This design was run with a modified .lib file in place of the original IHP SG13G2 PDK's. Gate delays, capacitances and power were changed (see the excerpt below), so these are not the results of the original IHP SG13G2. The PDK's .lef, .gds and wire RC files are unchanged.

**config.mk**
```make
export PLATFORM = ihp-sg13g2
export DESIGN_NAME = dmem_arbiter
export DESIGN_NICKNAME = d
export VERILOG_FILES = /design/src/rtl/dmem_arbiter.sv
export SDC_FILE = /design/constraint.sdc
export NUM_CORES = 1
export LEC_CHECK = 0
export ABC_CLOCK_PERIOD_IN_PS = 2400
export BUFFER_PORTS_ARGS = -buffer_cell sg13g2_buf_2
export CORE_MARGIN = 20
export CORE_UTILIZATION = 38
export CTS_CLUSTER_SIZE = 7
export DETAILED_ROUTE_END_ITERATION = 8
export GPL_ROUTABILITY_DRIVEN = 0
export LIB_FILES = /design/modified/sg13g2_stdcell_typ_1p20V_25C.lib
export PLACE_DENSITY_LB_ADDON = 0.15
export SETUP_SLACK_MARGIN = 0.15
export SLEW_MARGIN = 15
export SYNTH_ARGS = -nofsm -noshare
export SYNTH_HDL_FRONTEND = slang
export SYNTH_SLANG_ARGS = --single-unit
export TNS_END_PERCENT = 20
```
**constraint.sdc**
```tcl
create_clock -name clk -period 2.4 [get_ports clk]
set_input_delay 0.24 -clock clk [delete_from_list [all_inputs] [get_ports clk]]
set_output_delay 0.24 -clock clk [all_outputs]
set_load 0.02 [all_outputs]
```
**src/rtl/dmem_arbiter.sv**
```systemverilog
// ============================================================================
// Module   : dmem_arbiter
// Purpose  : Two-port arbiter for single-port sync-read data memory; builds
//            byte-write masks and returns tagged read data one cycle later.
//            Define DMEM_ARB_RR_EN for round-robin instead of fixed priority.
// Revision : 1.0
// ============================================================================
`default_nettype none

module dmem_arbiter #(
    parameter int ADDR_W   = 14,
    parameter int MAX_WAIT = 8
) (
    input  logic              clk,
    input  logic              rst_n,
    input  logic              req0,
    input  logic              we0,
    input  logic [31:0]       addr0,
    input  logic [1:0]        size0,
    input  logic [31:0]       wdata0,
    output logic              gnt0,
    output logic              rvalid0,
    output logic [31:0]       rdata0,
    input  logic              req1,
    input  logic              we1,
    input  logic [31:0]       addr1,
    input  logic [1:0]        size1,
    input  logic [31:0]       wdata1,
    output logic              gnt1,
    output logic              rvalid1,
    output logic [31:0]       rdata1,
    output logic              mem_en,
    output logic [3:0]        mem_we,
    output logic [ADDR_W-1:0] mem_addr,
    output logic [31:0]       mem_din,
    input  logic [31:0]       mem_dout,
    output logic              misalign_err
);

    localparam logic [7:0] C_MAX_WAIT = 8'(MAX_WAIT);

    logic [7:0]  r_wait_cnt;
    logic        r_rvalid;
    logic        r_tag;
    logic        r_mis;

    logic        w_pref1;
    logic        w_en;
    logic        w_we;
    logic [31:0] w_addr;
    logic [1:0]  w_size;
    logic [31:0] w_wdata;
    logic [1:0]  w_off;
    logic [3:0]  w_mask;
    logic [31:0] w_din;
    logic        w_mis;
    logic        w_unused_addr;

`ifdef DMEM_ARB_RR_EN
    logic r_last;   // last port granted; reset to 1 so port 0 wins first contention

    always_ff @(posedge clk or negedge rst_n) begin
        if (!rst_n) begin
            r_last <= 1'b1;
        end else if (w_en) begin
            r_last <= gnt1;
        end
    end

    assign w_pref1 = ~r_last | (r_wait_cnt == C_MAX_WAIT);
`else
    assign w_pref1 = (r_wait_cnt == C_MAX_WAIT);
`endif

    assign gnt0 = rst_n & req0 & ~(req1 & w_pref1);
    assign gnt1 = rst_n & req1 & ~(req0 & ~w_pref1);
    assign w_en = gnt0 | gnt1;

    assign w_we    = gnt1 ? we1    : we0;
    assign w_addr  = gnt1 ? addr1  : addr0;
    assign w_size  = gnt1 ? size1  : size0;
    assign w_wdata = gnt1 ? wdata1 : wdata0;
    assign w_off   = w_addr[1:0];
    assign w_unused_addr = ^w_addr[31:ADDR_W+2];

    always_comb begin
        w_mask = 4'b1111;
        w_din  = w_wdata;
        w_mis  = 1'b0;
        case (w_size)
            2'b00: begin
                w_mask = 4'b0001 << w_off;
                w_din  = {4{w_wdata[7:0]}};
            end
            2'b01: begin
                w_mask = 4'b0011 << {w_off[1], 1'b0};
                w_din  = {2{w_wdata[15:0]}};
                w_mis  = w_off[0];
            end
            default: begin
                w_mis  = (w_off != 2'b00);
            end
        endcase
    end

    // Misaligned writes still consume the grant but touch no bytes
    assign mem_en   = w_en;
    assign mem_we   = (w_en && w_we && !w_mis) ? w_mask : 4'b0000;
    assign mem_addr = w_addr[ADDR_W+1:2];
    assign mem_din  = w_din;

    always_ff @(posedge clk or negedge rst_n) begin
        if (!rst_n) begin
            r_wait_cnt <= 8'd0;
            r_rvalid   <= 1'b0;
            r_tag      <= 1'b0;
            r_mis      <= 1'b0;
        end else begin
            r_wait_cnt <= (req1 && !gnt1) ? r_wait_cnt + 8'd1 : 8'd0;
            r_rvalid   <= w_en & ~w_we;
            r_tag      <= gnt1;
            r_mis      <= w_en & w_we & w_mis;
        end
    end

    assign rvalid0      = r_rvalid & ~r_tag;
    assign rvalid1      = r_rvalid & r_tag;
    assign rdata0       = mem_dout;
    assign rdata1       = mem_dout;
    assign misalign_err = r_mis;

endmodule

`default_nettype wire

```
**ihp-sg13g2_excerpts/config.mk**
```make
# Some lines of ihp-sg13g2/config.mk
# A value set with ?= is a default, which the design's own settings replace.
export DONT_USE_CELLS += \
sg13g2_lgcp_1 \
sg13g2_sighold \
sg13g2_slgcp_1 \
sg13g2_dfrbp_2
export CORE_MARGIN ?= 17.5
export PLACE_DENSITY ?= 0.65
export MIN_ROUTING_LAYER    ?= Metal2
export MAX_ROUTING_LAYER    ?= Metal5
```
**ihp-sg13g2_excerpts/tech.lef**
```lef
# Some lines of ihp-sg13g2/lef/sg13g2_tech.lef
LAYER Metal1
  TYPE ROUTING ;
  DIRECTION HORIZONTAL ;
  PITCH 0.42 ;
  WIDTH 0.16 ;
END Metal1
LAYER Metal2
  TYPE ROUTING ;
  DIRECTION VERTICAL ;
  PITCH 0.48 ;
  WIDTH 0.20 ;
END Metal2
LAYER Metal3
  TYPE ROUTING ;
  DIRECTION HORIZONTAL ;
  PITCH 0.42 ;
  WIDTH 0.20 ;
END Metal3
LAYER Metal4
  TYPE ROUTING ;
  DIRECTION VERTICAL ;
  PITCH 0.48 ;
  WIDTH 0.20 ;
END Metal4
LAYER Metal5
  TYPE ROUTING ;
  DIRECTION HORIZONTAL ;
  PITCH 0.42 ;
  WIDTH 0.20 ;
END Metal5
# Some lines of ihp-sg13g2/lef/sg13g2_stdcell.lef
SITE CoreSite
  CLASS CORE ;
  SIZE 0.48 BY 3.78 ;
END CoreSite
```
**ihp-sg13g2_excerpts/setRC.tcl**
```tcl
# Some lines of ihp-sg13g2/setRC.tcl
# kohm/um and pF/um, for estimates until the routed wires are extracted.
set_layer_rc -layer Metal2 -resistance 2.53519E-03 -capacitance 1.69121E-04
set_layer_rc -layer Metal3 -resistance 1.54329E-03 -capacitance 1.82832E-04
set_layer_rc -layer Metal4 -resistance 6.31424E-04 -capacitance 1.66454E-04
set_layer_rc -layer Metal5 -resistance 6.84051E-04 -capacitance 8.57431E-05
set_wire_rc -signal -resistance 2.07259E-03 -capacitance 1.73072E-04
set_wire_rc -clock -resistance 2.48603E-03 -capacitance 1.44812E-04
```
**ihp-sg13g2_excerpts/modified/cells.lib**
```liberty
/* Modified .lib (not the original IHP SG13G2 values) */
/* Excerpt of the modified library that the flow read. It holds, for a selection of cell families,
   the type with the most total area after synthesis of run 1. It also covers part of the worst
   setup path after synthesis of run 1. Delay tables are given for some arcs of that path, cut to
   the rows and columns near its slews and loads. Of an arc's conditions, only those that set its
   delay on the path are kept. The other tables are samples, cut to their first index points. Other
   cells, attributes and tables are omitted. */
/* /design/modified/sg13g2_stdcell_typ_1p20V_25C.lib (modified) */
library (sg13g2_stdcell_typ_1p20V_25C) {
  delay_model : table_lookup;
  capacitive_load_unit (1,pf);
  leakage_power_unit : "1pW";
  time_unit : "1ns";
  voltage_unit : "1V";
  nom_voltage : 1.2;
  power_lut_template (POWER_7x7ds1) {
    variable_1 : input_transition_time;
    variable_2 : total_output_net_capacitance;
  }
  lu_table_template (TIMING_DELAY_7x7ds1) {
    variable_1 : input_net_transition;
    variable_2 : total_output_net_capacitance;
  }
  power_lut_template (passive_POWER_7x1ds1) {
    variable_1 : input_transition_time;
  }
  cell (sg13g2_a21o_1) {
    area : 12.7008;
    pin (X) {
      direction : "output";
      function : "((A1*A2)+B1)";
      max_capacitance : 0.3;
      timing () {
        related_pin : "A2";
        timing_sense : positive_unate;
        timing_type : combinational;
        when : "!B1";
        cell_fall (TIMING_DELAY_7x7ds1) {
          index_1 ("0.0966, 0.174");
          index_2 ("0.001, 0.0234");
          values ( \
            "0.108079, 0.161492", \
            "0.125913, 0.180455" \
          );
        }
      }
    }
    pin (A1) {
      direction : "input";
      capacitance : 0.00277193;
    }
    pin (A2) {
      direction : "input";
      capacitance : 0.00286349;
    }
    pin (B1) {
      direction : "input";
      capacitance : 0.00268426;
    }
  }
  cell (sg13g2_a221oi_1) {
    area : 14.5152;
    cell_leakage_power : 236.784;
    pin (Y) {
      direction : "output";
      function : "!((A1*A2)+(B1*B2)+C1)";
      max_capacitance : 0.3;
    }
    pin (A1) {
      direction : "input";
      capacitance : 0.00302588;
    }
    pin (A2) {
      direction : "input";
      capacitance : 0.00306252;
    }
    pin (B1) {
      direction : "input";
      capacitance : 0.00298302;
    }
    pin (B2) {
      direction : "input";
      capacitance : 0.003081;
    }
    pin (C1) {
      direction : "input";
      capacitance : 0.00291302;
    }
  }
  cell (sg13g2_and2_1) {
    area : 9.072;
    cell_leakage_power : 276.596;
    pin (X) {
      direction : "output";
      function : "(A*B)";
      max_capacitance : 0.3;
      timing () {
        related_pin : "A";
        timing_sense : positive_unate;
        timing_type : combinational;
        cell_rise (TIMING_DELAY_7x7ds1) {
          index_1 ("0.0186, 0.0966");
          index_2 ("0.001, 0.0234, 0.039");
          values ( \
            "0.0656345, 0.133731, 0.176997", \
            "0.0975023, 0.166563, 0.209753" \
          );
        }
      }
    }
    pin (A) {
      direction : "input";
      capacitance : 0.0021866;
    }
    pin (B) {
      direction : "input";
      capacitance : 0.00218106;
    }
  }
  cell (sg13g2_buf_1) {
    area : 7.2576;
    cell_leakage_power : 249.316;
    pin (X) {
      direction : "output";
      function : "A";
      max_capacitance : 0.3;
      internal_power () {
        related_pin : "A";
        rise_power (POWER_7x7ds1) {
          index_1 ("0.0186, 0.0966");
          index_2 ("0.001, 0.0234, 0.039");
          values ( \
            "0.00611443, 0.00655313, 0.00654186", \
            "0.00582406, 0.00618365, 0.00626582" \
          );
        }
      }
    }
    pin (A) {
      direction : "input";
      capacitance : 0.00194652;
    }
  }
  cell (sg13g2_buf_4) {
    area : 14.5152;
    pin (X) {
      direction : "output";
      function : "A";
      max_capacitance : 1.2;
      timing () {
        related_pin : "A";
        timing_sense : positive_unate;
        timing_type : combinational;
        cell_fall (TIMING_DELAY_7x7ds1) {
          index_1 ("0.0186, 0.0966, 0.174");
          index_2 ("0.001, 0.0936");
          values ( \
            "0.0499557, 0.101317", \
            "0.0798761, 0.132044", \
            "0.09962, 0.153457" \
          );
        }
      }
    }
    pin (A) {
      direction : "input";
      capacitance : 0.00318385;
    }
  }
  cell (sg13g2_dfrbpq_1) {
    area : 48.9888;
    cell_leakage_power : 888.298;
    pin (Q) {
      direction : "output";
      function : "IQ";
      max_capacitance : 0.3;
      timing () {
        related_pin : "CLK";
        timing_sense : non_unate;
        timing_type : rising_edge;
        cell_fall (TIMING_DELAY_7x7ds1) {
          index_1 ("0.0186, 0.0966");
          index_2 ("0.001, 0.0234");
          values ( \
            "0.0956567, 0.129653", \
            "0.118974, 0.153049" \
          );
        }
      }
    }
    pin (CLK) {
      direction : "input";
      capacitance : 0.00204956;
      internal_power () {
        rise_power (passive_POWER_7x1ds1) {
          index_1 ("0.0186, 0.0966");
          values ( \
            "0.0141399, 0.0136454" \
          );
        }
      }
    }
    pin (D) {
      direction : "input";
      capacitance : 0.00105052;
    }
    pin (RESET_B) {
      direction : "input";
      capacitance : 0.00376413;
    }
    ff (IQ,IQN) {
      clear : "RESET_B'";
      clocked_on : "CLK";
      next_state : "D";
    }
  }
  cell (sg13g2_inv_1) {
    area : 5.4432;
    cell_leakage_power : 110.256;
    pin (Y) {
      direction : "output";
      function : "!(A)";
      max_capacitance : 0.3;
    }
    pin (A) {
      direction : "input";
      capacitance : 0.00266673;
    }
  }
  cell (sg13g2_inv_4) {
    area : 10.8864;
    pin (Y) {
      direction : "output";
      function : "!(A)";
      max_capacitance : 1.2;
      timing () {
        related_pin : "A";
        timing_sense : negative_unate;
        timing_type : combinational;
        cell_rise (TIMING_DELAY_7x7ds1) {
          index_1 ("0.0186, 0.0966");
          index_2 ("0.001, 0.0936");
          values ( \
            "0.0128667, 0.0649954", \
            "0.0239208, 0.0976545" \
          );
        }
      }
    }
    pin (A) {
      direction : "input";
      capacitance : 0.0104356;
    }
  }
  cell (sg13g2_mux2_1) {
    area : 18.144;
    cell_leakage_power : 514.849;
    pin (X) {
      direction : "output";
      function : "(!S*A0)+(S*A1)";
      max_capacitance : 0.3;
      timing () {
        related_pin : "S";
        timing_sense : negative_unate;
        timing_type : combinational;
        when : "(A0 * !A1)";
        cell_fall (TIMING_DELAY_7x7ds1) {
          index_1 ("0.0186, 0.0966");
          index_2 ("0.001, 0.0234, 0.039");
          values ( \
            "0.126132, 0.186262, 0.219138", \
            "0.156513, 0.216577, 0.249564" \
          );
        }
      }
      internal_power () {
        related_pin : "S";
        rise_power (POWER_7x7ds1) {
          index_1 ("0.0186, 0.0966, 0.174");
          index_2 ("0.001, 0.0234");
          values ( \
            "0.0117998, 0.0122946", \
            "0.0116811, 0.0121507", \
            "0.0116405, 0.0120181" \
          );
        }
      }
    }
    pin (A0) {
      direction : "input";
      capacitance : 0.00244688;
    }
    pin (A1) {
      direction : "input";
      capacitance : 0.00253846;
    }
    pin (S) {
      direction : "input";
      capacitance : 0.00444427;
    }
  }
  cell (sg13g2_nand2_1) {
    area : 7.2576;
    cell_leakage_power : 189.302;
    pin (Y) {
      direction : "output";
      function : "!(A*B)";
      max_capacitance : 0.3;
    }
    pin (A) {
      direction : "input";
      capacitance : 0.00303023;
    }
    pin (B) {
      direction : "input";
      capacitance : 0.00312703;
    }
  }
  cell (sg13g2_nand3_1) {
    area : 9.072;
    pin (Y) {
      direction : "output";
      function : "!(A*B*C)";
      max_capacitance : 0.3;
      timing () {
        related_pin : "A";
        timing_sense : negative_unate;
        timing_type : combinational;
        cell_fall (TIMING_DELAY_7x7ds1) {
          index_1 ("0.0186, 0.0966, 0.174");
          index_2 ("0.001, 0.0234");
          values ( \
            "0.043051, 0.176638", \
            "0.0680322, 0.212739", \
            "0.0839205, 0.247282" \
          );
        }
      }
    }
    pin (A) {
      direction : "input";
      capacitance : 0.00302376;
    }
    pin (B) {
      direction : "input";
      capacitance : 0.00315996;
    }
    pin (C) {
      direction : "input";
      capacitance : 0.00312813;
    }
  }
  cell (sg13g2_nor2_1) {
    area : 7.2576;
    cell_leakage_power : 141.799;
    pin (Y) {
      direction : "output";
      function : "!(A+B)";
      max_capacitance : 0.3;
    }
    pin (A) {
      direction : "input";
      capacitance : 0.0022197;
    }
    pin (B) {
      direction : "input";
      capacitance : 0.00213091;
    }
  }
  cell (sg13g2_nor3_1) {
    area : 9.072;
    pin (Y) {
      direction : "output";
      function : "!(A+B+C)";
      max_capacitance : 0.3;
      timing () {
        related_pin : "C";
        timing_sense : negative_unate;
        timing_type : combinational;
        cell_rise (TIMING_DELAY_7x7ds1) {
          index_1 ("0.0186, 0.0966");
          index_2 ("0.001, 0.0234");
          values ( \
            "0.060467, 0.281493", \
            "0.0879208, 0.313852" \
          );
        }
      }
    }
    pin (A) {
      direction : "input";
      capacitance : 0.00219802;
    }
    pin (B) {
      direction : "input";
      capacitance : 0.00220625;
    }
    pin (C) {
      direction : "input";
      capacitance : 0.00211609;
    }
  }
  cell (sg13g2_o21ai_1) {
    area : 9.072;
    cell_leakage_power : 316.6;
    pin (Y) {
      direction : "output";
      function : "!((A1+A2)*B1)";
      max_capacitance : 0.3;
      timing () {
        related_pin : "A1";
        timing_sense : negative_unate;
        timing_type : combinational;
        cell_rise (TIMING_DELAY_7x7ds1) {
          index_1 ("0.0186, 0.0966");
          index_2 ("0.001, 0.0234");
          values ( \
            "0.0588205, 0.196792", \
            "0.0839065, 0.225308" \
          );
        }
      }
    }
    pin (A1) {
      direction : "input";
      capacitance : 0.00354013;
    }
    pin (A2) {
      direction : "input";
      capacitance : 0.00350763;
    }
    pin (B1) {
      direction : "input";
      capacitance : 0.00337011;
    }
  }
  cell (sg13g2_xor2_1) {
    area : 14.5152;
    cell_leakage_power : 323.43;
    pin (X) {
      direction : "output";
      function : "(A^B)";
      max_capacitance : 0.3;
      timing () {
        related_pin : "A";
        timing_sense : positive_unate;
        timing_type : combinational;
        when : "!B";
        cell_fall (TIMING_DELAY_7x7ds1) {
          index_1 ("0.0186, 0.0966");
          index_2 ("0.001, 0.0234");
          values ( \
            "0.0762615, 0.129795", \
            "0.101426, 0.155842" \
          );
        }
      }
    }
    pin (A) {
      direction : "input";
      capacitance : 0.00448131;
    }
    pin (B) {
      direction : "input";
      capacitance : 0.00400578;
    }
  }
}
```
# results with the modified .lib
# Use of the excerpt's cells after synthesis of run 1
[synth_cells_by_type] cell="dfrbpq_1" n=11 total_area_um2=538.9
[synth_cells_by_type] cell="buf_1" n=70 total_area_um2=508.0
[synth_cells_by_type] cell="mux2_1" n=26 total_area_um2=471.7
[synth_cells_by_type] cell="a221oi_1" n=26 total_area_um2=377.4
[synth_cells_by_type] cell="nor2_1" n=24 total_area_um2=174.2
[synth_cells_by_type] cell="nand2_1" n=21 total_area_um2=152.4
[synth_cells_by_type] cell="buf_4" n=9 total_area_um2=130.6
[synth_cells_by_type] cell="o21ai_1" n=13 total_area_um2=117.9
[synth_cells_by_type] cell="xor2_1" n=7 total_area_um2=101.6
[synth_cells_by_type] cell="and2_1" n=10 total_area_um2=90.7
[synth_cells_by_type] cell="inv_1" n=15 total_area_um2=81.6
[synth_cells_by_type] cell="nor3_1" n=7 total_area_um2=63.5
[synth_cells_by_type] cell="nand3_1" n=4 total_area_um2=36.3
[synth_cells_by_type] cell="a21o_1" n=1 total_area_um2=12.7
[synth_cells_by_type] cell="inv_4" n=1 total_area_um2=10.9
[synth_cells_by_type] cell="types not in the excerpt (11)" n=68 total_area_um2=694.6
[synth_cells_by_type] cell="all cells" n=313 total_area_um2=3563.1

# Cell delays on the worst setup path before layout of run 1
# OpenSTA, ideal clock, no wires.
[synth_launch] path_kind="reg2out" launch_clk_at_ns=0.0000
[synth_arcs] cell="dfrbpq_1" pins="CLK -> Q" edges="rise -> fall" input_transition_ns=0.0000 output_load_pF=0.0146 arc_delay_ns=0.1108
[synth_arcs] cell="nor4_2" pins="A -> Y" edges="fall -> rise" input_transition_ns=0.0332 output_load_pF=0.0052 arc_delay_ns=0.1556
[synth_arcs] cell="nand3_1" pins="A -> Y" edges="rise -> fall" input_transition_ns=0.1186 output_load_pF=0.0088 arc_delay_ns=0.1250
[synth_arcs] cell="a21o_1" pins="A2 -> X" edges="fall -> fall" input_transition_ns=0.1076 output_load_pF=0.0030 arc_delay_ns=0.1155
[synth_arcs] cell="buf_4" pins="A -> X" edges="fall -> fall" input_transition_ns=0.0234 output_load_pF=0.0242 arc_delay_ns=0.0647
[synth_arcs] cell="inv_4" pins="A -> Y" edges="fall -> rise" input_transition_ns=0.0268 output_load_pF=0.0467 arc_delay_ns=0.0408
[synth_arcs] cell="mux2_1" pins="S -> X" edges="rise -> fall" input_transition_ns=0.0428 output_load_pF=0.0122 arc_delay_ns=0.1655
[synth_arcs] cell="xor2_1" pins="A -> X" edges="fall -> fall" input_transition_ns=0.0551 output_load_pF=0.0021 arc_delay_ns=0.0906
[synth_arcs] cell="nor3_1" pins="C -> Y" edges="fall -> rise" input_transition_ns=0.0360 output_load_pF=0.0200 arc_delay_ns=0.2550
[synth_capture] arrival_time_ns=1.1236 required_time_ns=2.1600 slack_ns=1.0364

# results with the modified .lib
==> metrics.json, run 1 <==
{
  "wl_um": 11900,
  "port_buf_inserts": 161,
  "rr_worst_depth": 10,
  "setup-tns-final_ns": 0,
  "finalMaxSlewViolations": 0,
  "route.metal3.wl_um": 6460,
  "drv_cap": 0,
  "place_area_um2": 4550,
  "peak_supply_drop_v": 0.00387,
  "area_delta_synth_final_pct": 29.1,
  "drtIter0Drc": 106,
  "globalRouteOverflowTotal": 0,
  "number_of_antenna_violations_at_the_first_check_in_global_routing": 0,
  "dp_hpwl_um": 10600,
  "cts_resized": 0,
  "setup.worst_path.start_class": "flop",
  "cts.repair_timing.setup_buffer_count": 0,
  "status": "completed",
  "detailroute.via_count": 2387,
  "worstHoldPathCells": 1,
  "period_needed_ns": 1.83,
  "clock_sink_count": 11,
  "cts.htree.levels": 1,
  "sum_of_internal_switching_and_leakage_power_mw": 0.740,
  "cts_tree": "built",
  "row_count": 24,
  "max-slew-margin-rel_pct": 91.7,
  "grt_pass1_wl_um": 17500,
  "worst_ep_arrival_time_ns": 1.59,
  "synthesis.instances": 313,
  "p_sw_share_pct": 26.8,
  "hold_class": "reg2reg",
  "cts.root.buffer_cell": "buf_4",
  "timing.final.crit_share_pct": 76.4,
  "cts-buffers-inserted": 3,
  "insertedDiodeCount": 0,
  "i_o_pin_cnt": 290,
  "number_of_vias_per_cell_after_detailed_routing": 5.63,
  "filler_cell_count": 544,
  "syn-num-nets": 483,
  "yosys_warnings": 1,
  "groute.usage.overall_pct": 8.28,
  "floorplan.tapcells": 0,
  "setup_viol": 0,
  "ant_nets": 0,
  "part_of_the_yosys_area_used_for_sequential_elements_pct": 15.1,
  "worst_hold_slack_ns": 0.208,
  "fp.dieArea_um2": 18700,
  "finalHoldViolCount": 0,
  "wl_per_cell_um": 28.2,
  "drt-metal2-wl_um": 5420,
  "utilization_after_layout_pct": 52.6,
  "rsz0062_at_grt": "no",
  "post_synthesis_instance_area_um2": 3560,
  "yosys_register_bits": 11,
  "start_util_pct": 40.7,
  "dieHeight_um": 137,
  "route.detailed.drc": 0,
  "maximum_buffer_depth_of_the_clock_tree": 2,
  "drv_fanout": 0,
  "worst_pin_slew_ns": 0.209,
  "cts_hold_buf": 0,
  "clk_transition_reported_paths_ns": 0.03,
  "p_comb_share_pct": 43.3,
  "fp.dieW_um": 137,
  "powerDensity_nw_per_um2": 161,
  "critPathMaxFanout": 8,
  "clock.fmax_mhz": 545,
  "internal-power_mw": 0.541,
  "critical_path_class": "reg2out",
  "sw_pwr_mw": 0.198,
  "metal4_wirelength_um": 51,
  "final_area_um2": 4600,
  "via_count_of_the_first_global_routing_pass": 2560,
  "syn_avg_cell_area_um2": 11.4,
  "clk-insertion-delay-late_ns": 0.13,
  "drt-pass1-iter-count": 4,
  "sequentialPowerShare_pct": 44.5,
  "drive_above_1_share_pct": 40.3,
  "cellLeakagePower_nw": 667,
  "cp-end-kind": "output pin",
  "floorplan.core_area_um2": 8750,
  "cp_data_required_time_ns": 2.16,
  "synth.distinct_cells": 26,
  "nNetsFinal": 595,
  "timing.clock.skew_ns": 0.00135,
  "grt_max_degree": 9,
  "share_clk_of_total_power_pct": 12.3
}
[final timing paths]
kind / slack (ns) / from / end
min in group asynchronous: 0.38 / rst_n / r_wait_cnt[3]$_DFF_PN0_
max in group asynchronous: 1.84 / rst_n / r_tag$_DFF_PN0_
worst min register to register: 0.21 / r_wait_cnt[0]$_DFF_PN0_ / r_wait_cnt[0]$_DFF_PN0_
worst min-delay path: 0.21 / r_wait_cnt[0]$_DFF_PN0_ / r_wait_cnt[0]$_DFF_PN0_
worst max-delay path: 0.57 / r_wait_cnt[0]$_DFF_PN0_ / mem_addr[13]
worst max register to register: 0.89 / r_wait_cnt[0]$_DFF_PN0_ / r_rvalid$_DFF_PN0_
[registers in the layout (all words and copies together), names as in the netlist]
signal,cells
misalign_err,1
r_rvalid,1
r_tag,1
r_wait_cnt,8
[power groups by stage]
stage / Combinational (mW) / Clock [mW] / Sequential [mW]
after floorplan: 0.224 / 0 / 0.332
after global placement: 0.317 / 0 / 0.331
after detailed placement: 0.320 / 0 / 0.331
after CTS: 0.322 / 0.0925 / 0.329
after global routing: 0.345 / 0.0987 / 0.329
final: 0.320 / 0.0907 / 0.329
[kinds of logic after synthesis]
family                 Yosys count  synth area share, %
buffers and inverters           97                 21.4
AND/OR/NAND/NOR                 95                 22.6
AO/OA/AOI/OAI                   73                 23.1
multiplexers                    26                 13.2
XOR/XNOR                        11                 4.48
flip-flops                      11                 15.1
[critical path, cell delays in order (launching register included)]
cell,delay (ns)
dfrbpq_1,0.13
nor4_2,0.17
nand3_1,0.17
a21o_1,0.18
buf_1,0.11
inv_4,0.04
buf_1,0.10
buf_1,0.15
buf_1,0.15
mux2_1,0.17
buf_2,0.08
[metrics by stage]
| stage | instances | setup WS, ns |
|---|---|---|
| 2_1_floorplan | 313 | 1.04 |
| 3_3_place_gp | 420 | 0.718 |
| 3_5_place_dp | 420 | 0.698 |
| 4_1_cts | 424 | 0.554 |
| 5_1_grt | 424 | 0.428 |
| 6_report | 424 | 0.566 |
[layout make-up]
cell class / instances / area (um^2) / area share, %
multi-input cells: 205 / 2260 / 49.1
flip-flops and latches: 11 / 539 / 11.7
inverters: 16 / 92.5 / 2.01
repair buffers: 188 / 1660 / 36.0
clock buffers: 4 / 52.6 / 1.14
[layout by cell type (no fill, tap or decap)]
cell      synthesis  final
buf_2             1    162
buf_1            70     27
a221oi_1         26     26
mux2_1           26     26
nor2_1           24     24
a21oi_1          24     24
nand2_1          21     21
nor2b_1          15     15
inv_1            15     15
o21ai_1          13     13
dfrbpq_1         11     11
and2_1           10     10
a22oi_1           9      9
nand2b_1          7      7
nor3_1            7      7
xor2_1            7      7
nand3_1           4      4
nor2_2            4      4
xnor2_1           4      4
buf_4             9      3
nor4_2            1      1
a21o_1            1      1
inv_4             1      1
and3_1            1      1
nand4_1           1      1
[cell usage after synthesis]
| library cell | instances | area share [%] |
|---|---|---|
| nor4_2 | 1 | 0.61 |
| buf_2 | 1 | 0.25 |
| and2_1 | 10 | 2.5 |
| a21oi_1 | 24 | 6.1 |
| nand4_1 | 1 | 0.31 |
| and3_1 | 1 | 0.36 |
| a221oi_1 | 26 | 11 |
| nor2b_1 | 15 | 3.8 |
| buf_8 | 1 | 0.66 |
| inv_1 | 15 | 2.3 |
| nand2_1 | 21 | 4.3 |
| xor2_1 | 7 | 2.9 |
| o21ai_1 | 13 | 3.3 |
| buf_4 | 9 | 3.7 |
| buf_1 | 70 | 14 |
| a22oi_1 | 9 | 2.7 |
| a21o_1 | 1 | 0.36 |
| xnor2_1 | 4 | 1.6 |
| nand2b_1 | 7 | 1.8 |
| nor2_2 | 4 | 1.2 |
| inv_4 | 1 | 0.31 |
| mux2_1 | 26 | 13 |
| dfrbpq_1 | 11 | 15 |
| nor2_1 | 24 | 4.9 |
| nand3_1 | 4 | 1.0 |
| nor3_1 | 7 | 1.8 |
[layer usage]
layer   share of wire [%]  global-route usage [%]  vias up
Metal2                 45                    17.1     1106
Metal3                 54                    16.0       23
Metal5                  0                       0        -
Metal1                  -                       -     1258
Metal4               0.43                  0.0246        0
Power figures use the tool's default switching activity.
==> inputs of run 2 (changes only) <==
--- a/config.mk
+++ b/config.mk
@@ -5,10 +5,11 @@
 export SDC_FILE = /design/constraint.sdc
 export NUM_CORES = 1
 export LEC_CHECK = 0
-export ABC_CLOCK_PERIOD_IN_PS = 2400
+export ABC_AREA = 1
+export ABC_CLOCK_PERIOD_IN_PS = 1800
 export BUFFER_PORTS_ARGS = -buffer_cell sg13g2_buf_2
 export CORE_MARGIN = 20
-export CORE_UTILIZATION = 38
+export CORE_UTILIZATION = 34
 export CTS_CLUSTER_SIZE = 7
 export DETAILED_ROUTE_END_ITERATION = 8
 export GPL_ROUTABILITY_DRIVEN = 0
==> constraint.sdc (replaced) <==
create_clock -name clk -period 1.8 [get_ports clk]
set_input_delay 0.18 -clock clk [delete_from_list [all_inputs] [get_ports clk]]
set_output_delay 0.18 -clock clk [all_outputs]
set_load 0.02 [all_outputs]
# results with the modified .lib
==> metrics.json, run 2 <==
{
  "status": "completed",
  "yosys_register_bits": {"value": 11, "change": "unchanged"},
  "port_buf_inserts": {"value": 161, "change": "unchanged"},
  "cts.htree.levels": {"value": 1, "change": "unchanged"},
  "synthMostInstantiatedCell": "buf_1",
  "cp-end-kind": "output pin",
  "synth_top_cell_area_share": {"value": 16.8, "unit": "%", "change": "+1.7 points"},
  "largest_register_ff_count": {"value": 8, "change": "unchanged"},
  "synth.distinct_cells": {"value": 23, "change": "-12%"},
  "yosys_warnings": {"value": 1, "change": "unchanged"},
  "timing.clock.skew": {"value": 0.00250, "unit": "ns", "change": "+0.00115 ns"},
  "worst_pin_slew": {"value": 0.197, "unit": "ns", "change": "-0.0118 ns"},
  "drive_above_1_share": {"value": 45.8, "unit": "%", "change": "+5.5 points"},
  "maximum_buffer_depth_of_the_clock_tree": {"value": 2, "change": "unchanged"},
  "floorplan.core_area": {"value": 8750, "unit": "um^2", "change": "unchanged"},
  "groute.usage.overall": {"value": 7.41, "unit": "%", "change": "-0.86 points"},
  "utilization_after_layout": {"value": 48.9, "unit": "%", "change": "-3.7 points"},
  "powerDensity": {"value": 229, "unit": "nW/um^2", "change": "+42%"},
  "drv_cap": {"value": 0, "change": "unchanged"},
  "clk-insertion-delay-late": {"value": 0.13, "unit": "ns", "change": "about the same"},
  "drv_fanout": {"value": 0, "change": "unchanged"},
  "timing.reg2reg.setup_slack": {"value": 0.66, "unit": "ns", "change": "-0.23 ns"},
  "clock_sink_count": {"value": 11, "change": "unchanged"},
  "largest-register": "r_wait_cnt",
  "insertedDiodeCount": {"value": 0, "change": "unchanged"},
  "area_delta_synth_final_pct": 33.5,
  "nNetsFinal": {"value": 586, "change": "-1.5%"},
  "grt_pass1_wl": {"value": 15400, "unit": "um", "change": "-12%"},
  "rsz0062_at_grt": "no",
  "via_count_of_the_first_global_routing_pass": {"value": 2212, "change": "-14%"},
  "finalMaxSlewViolations": {"value": 0, "change": "unchanged"},
  "cts_tree": "built",
  "syn_avg_cell_area": {"value": 10.6, "unit": "um^2", "change": "-7.1%"},
  "detailroute.via_count": {"value": 2040, "change": "-15%"},
  "i_o_pin_cnt": {"value": 290, "change": "unchanged"},
  "timing.final.crit_share_pct": 83.2,
  "start_util": {"value": 36.6, "unit": "%", "change": "-4.1 points"},
  "synthesis.instances": {"value": 303, "change": "-3.2%"},
  "sw_pwr": {"value": 0.251, "unit": "mW", "change": "+27%"},
  "internal-power": {"value": 0.726, "unit": "mW", "change": "+34%"},
  "post_synthesis_instance_area": {"value": 3200, "unit": "um^2", "change": "-10%"},
  "layout_commonest_cell": "buf_2",
  "timing.hold.worst.start": "r_wait_cnt[0]$_DFF_PN0_",
  "max-slew-margin-rel": {"value": 92.1, "unit": "%", "change": "+0.47 points"},
  "cts_hold_buf": {"value": 0, "change": "unchanged"},
  "setup-tns-final": {"value": 0, "unit": "ns", "change": "unchanged"},
  "hold_class": "reg2reg",
  "part_of_the_yosys_area_used_for_sequential_elements": {"value": 16.8, "unit": "%", "change": "+1.7 points"},
  "grt_max_degree": {"value": 9, "change": "unchanged"},
  "postSynth.topFlopCell": "dfrbpq_1",
  "critical_path_class": "reg2out",
  "p_sw_share": {"value": 25.7, "unit": "%", "change": "-1.1 points"},
  "cts.root.buffer_cell": "buf_4",
  "wl_per_cell": {"value": 25.8, "unit": "um", "change": "-8.5%"},
  "peak_supply_drop": {"value": 0.00340, "unit": "V", "change": "-12%"},
  "fp.dieArea": {"value": 18800, "unit": "um^2", "change": "+0.36%"},
  "sequentialPowerShare": {"value": 44.6, "unit": "%", "change": "about the same"},
  "dieHeight": {"value": 137, "unit": "um", "change": "+0.18%"},
  "route.detailed.drc": {"value": 0, "change": "unchanged"},
  "synth_top_cell_by_area": "dfrbpq_1",
  "floorplan.tapcells": {"value": 0, "change": "unchanged"},
  "cp_data_required_time": {"value": 1.62, "unit": "ns", "change": "-0.54 ns"},
  "clk_transition_reported_paths": {"value": 0.03, "unit": "ns", "change": "about the same"},
  "startpoint": "r_wait_cnt[0]$_DFF_PN0_",
  "worstSetupEndpoint": "mem_din[27]",
  "row_count": {"value": 24, "change": "unchanged"},
  "rr_worst_depth": {"value": 14, "change": "+4"},
  "setup_viol": {"value": 0, "change": "unchanged"},
  "dp_hpwl": {"value": 9570, "unit": "um", "change": "-9.4%"},
  "globalRouteOverflowTotal": {"value": 0, "change": "unchanged"},
  "reg2reg_from": "r_wait_cnt[0]$_DFF_PN0_",
  "finalHoldViolCount": {"value": 0, "change": "unchanged"},
  "wl": {"value": 10700, "unit": "um", "change": "-10%"},
  "syn-num-nets": {"value": 473, "change": "-2.1%"},
  "number_of_vias_per_cell_after_detailed_routing": {"value": 4.92, "change": "-13%"},
  "final_cell_mix": "buf_2, nor2b_1, nand2_1",
  "share_clk_of_total_power": {"value": 12.6, "unit": "%", "change": "+0.3 points"},
  "worst_ep_arrival_time": {"value": 1.32, "unit": "ns", "change": "-0.27 ns"},
  "cts-buffers-inserted": {"value": 3, "change": "unchanged"},
  "cellLeakagePower": {"value": 711, "unit": "nW", "change": "+6.5%"},
  "period_needed_ns": 1.50,
  "fp.dieW": {"value": 137, "unit": "um", "change": "+0.18%"},
  "critPathMaxFanout": {"value": 6, "change": "-2"},
  "synth_top_cells_by_area": "dfrbpq_1, buf_1, mux2_1, nor2b_1, o21ai_1",
  "clock.fmax_mhz": 668,
  "drt-pass1-iter-count": {"value": 4, "change": "unchanged"},
  "netlist_top_cells_count": "buf_1, nor2b_1, nand2_1",
  "p_comb_share": {"value": 42.9, "unit": "%", "change": "-0.4 points"},
  "number_of_antenna_violations_at_the_first_check_in_global_routing": {"value": 0, "change": "unchanged"},
  "setup.worst_path.start_class": "flop",
  "timing.rr.end": "misalign_err$_DFF_PN0_",
  "ant_nets": {"value": 0, "change": "unchanged"},
  "drtIter0Drc": {"value": 66, "change": "-38%"}
}
[run 2: cell types whose count changed in the layout (fill, tap and decap cells not counted), moves of 7 or more]
cell,before,now
a221oi_1,26,0
nor2b_1,15,34
o21ai_1,13,25
nand2_2,0,10
a22oi_1,9,0
and2_1,10,1
nor2_1,24,15
buf_1,27,19
nand2_1,21,28
nand3_1,4,11
xor2_1,7,0
[run 2: critical path, stage by stage (launching register included)]
cell and delay [ns]:
dfrbpq_1 0.12, inv_1 0.03, nand2_2 0.05, nor2_2 0.06
nand2_2 0.07, a21oi_2 0.10, nand2_2 0.11, buf_1 0.07
buf_1 0.06, nand2b_2 0.03, nand2_2 0.06, nand2_2 0.05
inv_2 0.04, buf_1 0.10, nand2_1 0.07, nand3_1 0.08
buf_2 0.09
[run 2: layout make-up]
cell class              count  area (um^2)
inverters                  22          127
multi-input cells         194         1930
clock buffers               4         52.6
repair buffers            184         1630
fillers                   582         4470
flip-flops and latches     11          539
[run 2: what timing repair did]
item	in CTS	in global routing
resized for setup	0	4
endpoints found under the setup margin	0	10
setup buffers	0	4
hold endpoints to repair	0	0
[run 2: how the worst min path moves through the flow]
stage,to,slack (ns),depth (start not counted)
floorplan,r_wait_cnt[0]$_DFF_PN0_,0.16,1
global placement,r_wait_cnt[0]$_DFF_PN0_,0.17,1
detailed placement,r_wait_cnt[0]$_DFF_PN0_,0.17,1
CTS,r_wait_cnt[0]$_DFF_PN0_,0.18,1
global route,r_wait_cnt[0]$_DFF_PN0_,0.19,1
finish,r_wait_cnt[0]$_DFF_PN0_,0.18,1
[run 2: metal layers]
layer   share of wire (%)  global-route usage, %  routed length, um  up-vias
Metal5                  0                      0                  0        -
Metal4               0.24                 0.0245                 26        0
Metal3                 46                   12.6               4960        6
Metal2                 53                   17.6               5700      893
Metal1                  -                      -                  -     1141
[run 2: kinds of logic (layout without fill, tap and decap cells)]
group                  count (synthesis)  after routing  synth area share [%]
multiplexers                          22             22                  12.5
buffers and inverters                 98            210                  23.3
AND/OR/NAND/NOR                      122            122                  33.1
flip-flops                            11             11                  16.8
AO/OA/AOI/OAI                         50             50                  14.3
[run 2: through the flow]
step                      hold slack (ns)  instance area (um^2)  total power [mW]  setup WS (ns)  std cells
after global routing                0.187                  4280              1.02          0.143        415
after CTS                           0.178                  4240             0.982          0.196        411
after detailed placement            0.172                  4190             0.859          0.348        407
after floorplan                     0.159                  3200             0.744          0.598        303
after global placement              0.170                  4190             0.855          0.356        407
final                               0.176                  4280             0.978          0.302        415
[run 2: power by group through the flow]
stage	logic (mW)	registers (mW)	clock network, mW
2_1_floorplan	0.304	0.440	0
6_report	0.419	0.436	0.123
3_3_place_gp	0.415	0.440	0
4_1_cts	0.420	0.436	0.126
5_1_grt	0.452	0.436	0.136
3_5_place_dp	0.419	0.440	0
